[src/rtl/ofmap_collector.sv]
// ofmap_collector: accumulates DEPTH column partial sums over passes, then drains them.
// Define OFMAP_COLLECTOR_SAT_EN to saturate overflowing adds instead of wrapping.
module ofmap_collector #(
   parameter int OFMAP_WIDTH = 8,
   parameter int ACC_WIDTH   = 12,
   parameter int DEPTH       = 4
) (
   input  logic                   clk_i,
   input  logic                   rst_ni,
   input  logic                   in_valid_i,
   output logic                   in_ready_o,
   input  logic [OFMAP_WIDTH-1:0] ofmap_in_i,
   input  logic                   pass_first_i,
   input  logic                   pass_last_i,
   input  logic                   clear_i,
   output logic                   out_valid_o,
   input  logic                   out_ready_i,
   output logic [ACC_WIDTH-1:0]   out_data_o,
   output logic                   overflow_o
);
   localparam int PW = $clog2(DEPTH);
   localparam logic [PW-1:0] LAST = PW'(DEPTH - 1);

   typedef enum logic {ACCUM, DRAIN} state_e;

   state_e               state_q, state_d;
   logic [PW-1:0]        wr_ptr_q, wr_ptr_d, rd_ptr_q, rd_ptr_d;
   logic [ACC_WIDTH-1:0] buf_q [DEPTH];
   logic [ACC_WIDTH-1:0] buf_d [DEPTH];
   logic                 ovf_q, ovf_d;
   logic [ACC_WIDTH:0]   sum;
   logic [ACC_WIDTH-1:0] wr_val;
   logic                 beat, xfer;

   assign in_ready_o  = rst_ni && state_q == ACCUM;
   assign out_valid_o = state_q == DRAIN;
   assign out_data_o  = buf_q[rd_ptr_q];
   assign overflow_o  = ovf_q;
   assign beat        = in_valid_i && in_ready_o;
   assign xfer        = out_valid_o && out_ready_i;
   // One extra bit so the carry out of the entry is visible as overflow
   assign sum = {1'b0, buf_q[wr_ptr_q]} + (ACC_WIDTH + 1)'(ofmap_in_i);

`ifdef OFMAP_COLLECTOR_SAT_EN
   assign wr_val = pass_first_i ? ACC_WIDTH'(ofmap_in_i) : sum[ACC_WIDTH] ? '1 : sum[ACC_WIDTH-1:0];
`else
   assign wr_val = pass_first_i ? ACC_WIDTH'(ofmap_in_i) : sum[ACC_WIDTH-1:0];
`endif

   always_comb begin
      state_d  = state_q;
      wr_ptr_d = wr_ptr_q;
      rd_ptr_d = rd_ptr_q;
      buf_d    = buf_q;
      ovf_d    = ovf_q;
      if (clear_i) begin
         state_d  = ACCUM;
         wr_ptr_d = '0;
         rd_ptr_d = '0;
         buf_d    = '{default: '0};
         ovf_d    = 1'b0;
      end else if (beat) begin
         buf_d[wr_ptr_q] = wr_val;
         wr_ptr_d        = wr_ptr_q + 1'b1;
         // A new result set starts at the first overwrite of entry 0
         ovf_d = (pass_first_i && wr_ptr_q == '0) ? 1'b0 : ovf_q | (!pass_first_i && sum[ACC_WIDTH]);
         if (wr_ptr_q == LAST && pass_last_i) state_d = DRAIN;
      end else if (xfer) begin
         rd_ptr_d = rd_ptr_q + 1'b1;
         if (rd_ptr_q == LAST) state_d = ACCUM;
      end
   end

   always_ff @(posedge clk_i or negedge rst_ni) begin
      if (!rst_ni) begin
         state_q  <= ACCUM;
         wr_ptr_q <= '0;
         rd_ptr_q <= '0;
         buf_q    <= '{default: '0};
         ovf_q    <= 1'b0;
      end else begin
         state_q  <= state_d;
         wr_ptr_q <= wr_ptr_d;
         rd_ptr_q <= rd_ptr_d;
         buf_q    <= buf_d;
         ovf_q    <= ovf_d;
      end
   end
endmodule

[config.mk]
export PLATFORM = ihp-sg13g2
export DESIGN_NAME = ofmap_collector
export DESIGN_NICKNAME = d
export VERILOG_FILES = /design/src/rtl/ofmap_collector.sv
export SDC_FILE = /design/constraint.sdc
export NUM_CORES = 1
export LEC_CHECK = 0
export ABC_AREA = 1
export BUFFER_PORTS_ARGS = -buffer_cell sg13g2_buf_2
export CELL_PAD_IN_SITES_DETAIL_PLACEMENT = 1
export CELL_PAD_IN_SITES_GLOBAL_PLACEMENT = 1
export CORE_MARGIN = 30
export CORE_UTILIZATION = 35
export CTS_CLUSTER_DIAMETER = 40
export CTS_CLUSTER_SIZE = 7
export DETAILED_ROUTE_END_ITERATION = 16
export PLACE_DENSITY_LB_ADDON = 0.1
export SYNTH_ARGS = -nofsm -noshare
export SYNTH_HDL_FRONTEND = slang
export SYNTH_SLANG_ARGS = --single-unit
[constraint.sdc]
create_clock -name clk_i -period 3.8 [get_ports clk_i]
set_clock_uncertainty 0.2 [all_clocks]
set_input_delay 0.38 -clock clk_i [delete_from_list [all_inputs] [get_ports clk_i]]
set_output_delay 0.38 -clock clk_i [all_outputs]
set_load 0.05 [all_outputs]
==> results of run 1 <==
## cell usage after synthesis
library cell  instances  area (um^2)
o21ai_1              73          662
buf_8                 2         47.2
inv_1                46          250
dfrbpq_1             54         2650
and2_1                4         36.3
nand3b_1              2         25.4
a22oi_1              27          293
nor2b_1               1         9.07
or2_1                 1         9.07
buf_2                 2         18.1
buf_1                 9         65.3
nand4_1               1         10.9
nor2_2                3         32.7
a21oi_1              19          172
inv_2                 3         21.8
xnor2_1               6         87.1
nand2_1              94          682
nand2b_1              2         18.1
xor2_1                2         29.0
inv_4                 1         10.9
nor3_1                5         45.4
nand3_1              20          181
nand2_2              12          131
and3_1                2         25.4
nor2_1               29          210
nor3_2                1         16.3
## worst reg2reg max path, stage delays in order, from the launching register on
cell	delay [ns]
dfrbpq_1	0.31
inv_2	0.08
nor2_1	0.26
a22oi_1	0.17
nand2_2	0.06
xor2_1	0.14
nand2_1	0.09
nand2_2	0.07
nand2_2	0.06
nand3_1	0.06
nand3_1	0.12
nand2_2	0.06
nand2_2	0.06
nand2_2	0.05
nand3_1	0.15
nor3_2	0.13
nand3_1	0.14
nand2_1	0.06
nand2_1	0.05
nand2_1	0.03
## cell families after synthesis
kind of cell           Yosys count  share of synthesized area, %
XOR/XNOR                         8                          2.02
AND/OR/NAND/NOR                177                          25.0
AO/OA/AOI/OAI                  119                          19.7
buffers and inverters           63                          7.21
flip-flops                      54                          46.1
## layout make-up
type | instances | area [um^2]
clock buffers | 9 | 131
clock inverters | 2 | 10.9
fillers | 1187 | 9730
inverters | 50 | 283
multi-input cells | 304 | 2680
flip-flops and latches | 54 | 2650
repair buffers | 55 | 452
## metrics by stage
stage               instances  total power [uW]  setup slack [ns]
CTS                       474              1260              1.33
finish                    474              1250              1.35
global placement          463              1040              1.41
global route              474              1300              1.10
floorplan                 421               977              1.88
detailed placement        463              1040              1.36
## registers in the layout, summed over array words and instances (netlist names)
register	flops
buf_q	48
rd_ptr_q	2
wr_ptr_q	2
out_valid_o	1
overflow_o	1
## worst max path at each step
stage / end / slack [ns]
after floorplan: buf_q[35]$_DFFE_PN0P_ / 1.88
after global placement: overflow_o$_DFFE_PN0P_ / 1.41
after detailed placement: overflow_o$_DFFE_PN0P_ / 1.36
after CTS: overflow_o$_DFFE_PN0P_ / 1.33
after global routing: overflow_o$_DFFE_PN0P_ / 1.10
final: overflow_o$_DFFE_PN0P_ / 1.35
## report_power, final
part           switching, uW  total (uW)  internal [uW]
sequential              13.0         811            797
combinational            161         218           57.4
clock                    132         222           89.3
## routing by layer
metal   vias up  wire length, um
Metal4        0              381
Metal2     1433             7870
Metal3       39             7440
Metal5        -                0
Metal1     1549                -
==> flow_summary.toml, run 1 <==
[status]
status = "finished, final reports clean"

[die]
die_height_um = 188
rows = 33
ios = 30
tap_cells = 0
core_um2 = 15900
dieWidth_um = 188
design.die.area_um2 = 35400
initial_core_util_pct = 36.0

[clock_tree]
clock_latency_ns = 0.24
clk_pin_slew_ns = 0.06
cts_setup_buffers = 0
cts.sink_count = 54
clk_path_buf_depth = 2
cts_hold_buf = 0
root_buffer = "buf_4"
cts_buffers = 9
cts_tree = "built"
cts_resized = 0
htreeDepth = 3

[setup_path]
worstPathRequired_ns = 3.73
crit_buf_inv = 1
slowest_delay_ns = 0.31
cp_cell_sequence = "inv_2, nor2_1, a22oi_1, nand2_2, xor2_1, nand2_1, nand2_2, nand2_2, nand3_1, nand3_1, nand2_2, nand2_2, nand2_2, nand3_1, nor3_2, nand3_1, nand2_1, nand2_1, nand2_1"
critical-path-top-delay-family = "simple AND/OR/NAND/NOR gates"
crit_top_cell = "nand2_2"
cp.depth = 19
end_kind = "flop"
cp_max_fo = 8
worstSetupStartpoint = "wr_ptr_q[1]$_DFFE_PN0P_"
r2r_end = "overflow_o$_DFFE_PN0P_"
r2r_slack_ns = 1.35
arrival_ns = 2.38
cp_slowest_cell = "dfrbpq_1"
startpoint_type = "flop"
path_class = "reg2reg"
reg2reg_from = "wr_ptr_q[1]$_DFFE_PN0P_"
ff2ff_path_depth = 19

[sta]
drv_fanout = 0
setup_violations = 0
maxSlewHeadroom_pct = 86.3
finalCriticalPeriod_ns = 2.45
finalCritPeriodShare_pct = 64.5
rsz0062_at_grt = "no"
worstMarginPinSlew_ns = 0.344
hold_viol = 0
slew_violations = 0
hold_slack_ns = 0.103
timing.setup.tns_ns = 0
max_freq_ghz = 0.408

[finish]
mostFrequentLayoutCells = "nand2_1 (94), o21ai_1 (73), dfrbpq_1 (54)"
final_common_cell = "nand2_1"
insertedDiodeCount = 0
syn2layout_area_growth_pct = 8.06
final_core_util_pct = 38.9
fin_area_um2 = 6200
drive_gt1_share_pct = 12.2
nets = 489

[detailed_routing]
drtIter0Drc = 93
first_pass_iters = 4
remaining_drc_errors = 0
routed_via_density = 6.37
routedWlPerCell_um = 33.1
drtAntennaViolNets = 0
wirelength_um = 15700
vias = 3021

[power_and_ir_drop]
ir_drop_uv = 2730
power_density_nw_per_um2 = 202
leakage_uw = 0.584

[global_routing]
gr-usage-metal3_pct = 10.2
antenna_found_initial = 0
grt_usage_pct = 5.95
grt_pass1_vias = 3333
grt_pass1_wl_um = 23700
grt-ovfl-total = 0
grt_max_degree = 9
grt_use_metal4_pct = 0
grt.metal2_usage_pct = 13.9
grt.busiest_layer = "Metal2"

[synth]
synth_cell_types = 26
postSynthAreaPerCell_um2 = 13.6
yosysWarnings = 1
ys_seq_area_share_pct = 46.1
syn_inst = 421
synth_seq_cells = 54
netlist_area_um2 = 5740
synth.net_count = 436

[placed_design]
gp_congestion = 0.482
hpwl_um = 12300
dpl-instance-area_um2 = 6060
portBuffers = 29

[min_path]
whs_path_depth = 2
min-delay-start = "buf_q[41]$_DFFE_PN0P_"
hold_path.class = "reg2reg"
min_to = "buf_q[41]$_DFFE_PN0P_"

[flow_run]
maxCapViolations = 0
No activity file was read; power rests on OpenSTA's default activity.
==> inputs of run 2 (changes only) <==
--- a/config.mk
+++ b/config.mk
@@ -5,7 +5,7 @@
 export SDC_FILE = /design/constraint.sdc
 export NUM_CORES = 1
 export LEC_CHECK = 0
-export ABC_AREA = 1
+export ABC_AREA = 0
 export BUFFER_PORTS_ARGS = -buffer_cell sg13g2_buf_2
 export CELL_PAD_IN_SITES_DETAIL_PLACEMENT = 1
 export CELL_PAD_IN_SITES_GLOBAL_PLACEMENT = 1
==> constraint.sdc (replaced) <==
create_clock -name clk_i -period 2.25 [get_ports clk_i]
set_clock_uncertainty 0.2 [all_clocks]
set_input_delay 0.225 -clock clk_i [delete_from_list [all_inputs] [get_ports clk_i]]
set_output_delay 0.225 -clock clk_i [all_outputs]
set_load 0.05 [all_outputs]
==> flow_summary.toml, run 2 <==
[finish]
mostFrequentLayoutCells = "nand2_1 (68), dfrbpq_1 (52), buf_1 (47)"
insertedDiodeCount = 0
largest_register_ffs = 48
final_common_cell = "nand2_1"
nets = 467
layout.filler_cells = 1281
syn2layout_area_growth_pct = 8.35
drive_gt1_share_pct = 11.7
reg_top3 = "buf_q x48, rd_ptr_q x2, wr_ptr_q x2"
largest-register = "buf_q"

[sta]
rsz0062_at_grt = "no"
slew_violations = 0
setup_slack_ns = 0.167
timing.setup.tns_ns = 0
setup_violations = 0
finalCritPeriodShare_pct = 92.6
worstMarginPinSlew_ns = 0.371
finalCriticalPeriod_ns = 2.08
drv_fanout = 0
hold_viol = 0
maxSlewHeadroom_pct = 85.2
max_freq_ghz = 0.480

[global_routing]
grt-ovfl-total = 0
grt_pass1_wl_um = 24800
grt_max_degree = 9
antenna_found_initial = 0
grt_usage_pct = 5.72
grt_pass1_vias = 3362

[placed_design]
portBuffers = 29
dp_slack_ns = 0.102
gp_congestion = 0.478
hpwl_um = 12500

[setup_path]
arrival_ns = 2.01
path_class = "in2reg"
slowest_delay_ns = 0.34
cp_max_fo = 6
startpoint_type = "input pin"
crit_top_cell = "nand2_1"
end_kind = "flop"
cp_slowest_cell = "dlygate4sd3_1"
cp_cell_sequence = "dlygate4sd3_1, buf_2, nor2b_1, nand2_1, nor2_1, nand2_1, nor2_1, nand2_1, a21o_1, nand3_1"
worstPathRequired_ns = 2.18

[die]
tap_cells = 0
rows = 35
initial_core_util_pct = 36.0
dieWidth_um = 196
design.die.area_um2 = 38300
die_height_um = 196
ios = 30
core_um2 = 17900

[synth]
synth_cell_types = 27
yosysWarnings = 1
synth_comb_area_leader = "simple AND/OR/NAND/NOR gates"
yosysTopAreaCellShare_pct = 41.0
ys.flop_type = "dfrbpq_1"
netlist_area_um2 = 6450
synth.area.top_cells = "dfrbpq_1 (41%), mux4_1 (14%), nand2_1 (7.6%)"
synth_commonest_cells = "nand2_1 (68), dfrbpq_1 (54), o21ai_1 (36)"
synth_mux_area_share_pct = 14.2
ys_seq_area_share_pct = 41.0
synth_compound_area_share_pct = 10.5
synth.most_common_cell = "nand2_1"
postSynthAreaPerCell_um2 = 16.6
synth_seq_cells = 54
syn_inst = 389
synthXorXnorAreaFrac_pct = 3.37
synth_top_area_cell = "dfrbpq_1"
synth-simple-area-share_pct = 24.0
synth.net_count = 404

[power_and_ir_drop]
power_density_nw_per_um2 = 272
leakage_uw = 0.666
ir_drop_uv = 4420

[flow_run]
maxCapViolations = 0

[clock_tree]
clk_path_buf_depth = 2
cts_tree = "built"
cts_buffers = 9
clock_latency_ns = 0.24
cts.sink_count = 54
root_buffer = "buf_4"
clk_pin_slew_ns = 0.06
htreeDepth = 3

[detailed_routing]
remaining_drc_errors = 0
vias = 3158
drtAntennaViolNets = 0
drtIter0Drc = 175
first_pass_iters = 4
routed_via_density = 6.99
routedWlPerCell_um = 36.1
wirelength_um = 16300

[status]
status = "finished, final reports clean"

[min_path]
hold_path.class = "in2reg"
-- run 2: changes by cell type after synthesis, sizes merged, moves of 24 or more --
cell   change
nand2     -38
inv       -37
o21ai     -37
nand4     +34
buf       +25
mux4      +24
-- run 2: timing repair --
action,in CTS,in global routing
hold buffers,3,0
gates resized for setup,0,2
endpoints found under the hold margin,3,0
setup endpoints to repair,0,19
setup buffers,0,0
-- run 2: area by class of cell --
type / count / area [um^2] / share of cell area (%)
Multi-Input combinational cell: 284 / 3360 / 48.0
Sequential cell: 54 / 2650 / 37.9
Timing Repair Buffer: 90 / 773 / 11.1
Clock buffer: 9 / 131 / 1.87
Inverter: 13 / 70.8 / 1.01
Clock inverter: 2 / 10.9 / 0.156
-- run 2: through the flow --
| step | hold WS [ns] | cell area (um^2) | total power, uW | instances | util [%] |
|---|---|---|---|---|---|
| final | 0.0357 | 6990 | 1900 | 452 | 39.0 |
| after global routing | 0.0306 | 6990 | 1960 | 452 | 39.0 |
| after CTS | 0.0185 | 6990 | 1920 | 452 | 39.0 |
| after detailed placement | 0.0885 | 6800 | 1540 | 438 | 38.0 |
| after global placement | 0.0816 | 6800 | 1540 | 438 | 38.0 |
| after floorplan | 0.0717 | 6450 | 1470 | 389 | - |
-- run 2: worst paths after layout --
kind                                    startpoint                 endpoint  slack, ns  depth (start not counted)
max                                         rst_ni    buf_q[44]$_DFFE_PN0P_       0.17                         10
min                                    out_ready_i  rd_ptr_q[0]$_DFFE_PN0P_       0.04                          4
max reg2reg                wr_ptr_q[1]$_DFFE_PN0P_    buf_q[10]$_DFFE_PN0P_       0.19                         10
min reg2reg                  buf_q[26]$_DFFE_PN0P_    buf_q[26]$_DFFE_PN0P_       0.10                          2
max in group asynchronous                   rst_ni    buf_q[12]$_DFFE_PN0P_       0.46                          6
min in group asynchronous                   rst_ni    buf_q[31]$_DFFE_PN0P_       0.36                          2
-- run 2: logic make-up after synthesis --
group                  Yosys count
buffers and inverters           51
AO/OA/AOI/OAI                   67
flip-flops                      54
XOR/XNOR                        15
AND/OR/NAND/NOR                178
multiplexers                    24
-- run 2: layer usage --
| layer | vias to the layer above | routed length [um] | track usage, % |
|---|---|---|---|
| Metal1 | 1596 | - | - |
| Metal2 | 1524 | 8610 | 14.2 |
| Metal3 | 38 | 7270 | 9.21 |
| Metal4 | 0 | 446 | 0 |
| Metal5 | - | 0 | 0 |
-- run 2: power by group --
part	switching, uW	total [uW]	internal, uW
clock	226	378	151
combinational	128	207	79.5
sequential	8.62	1320	1310
-- run 2: worst max-delay path, delay by kind of cell --
| family | cells | cell delay, ns |
|---|---|---|
| AND/OR/NAND/NOR | 7 | 1.19 |
| buffers and inverters | 2 | 0.46 |
| AO/OA/AOI/OAI | 1 | 0.13 |
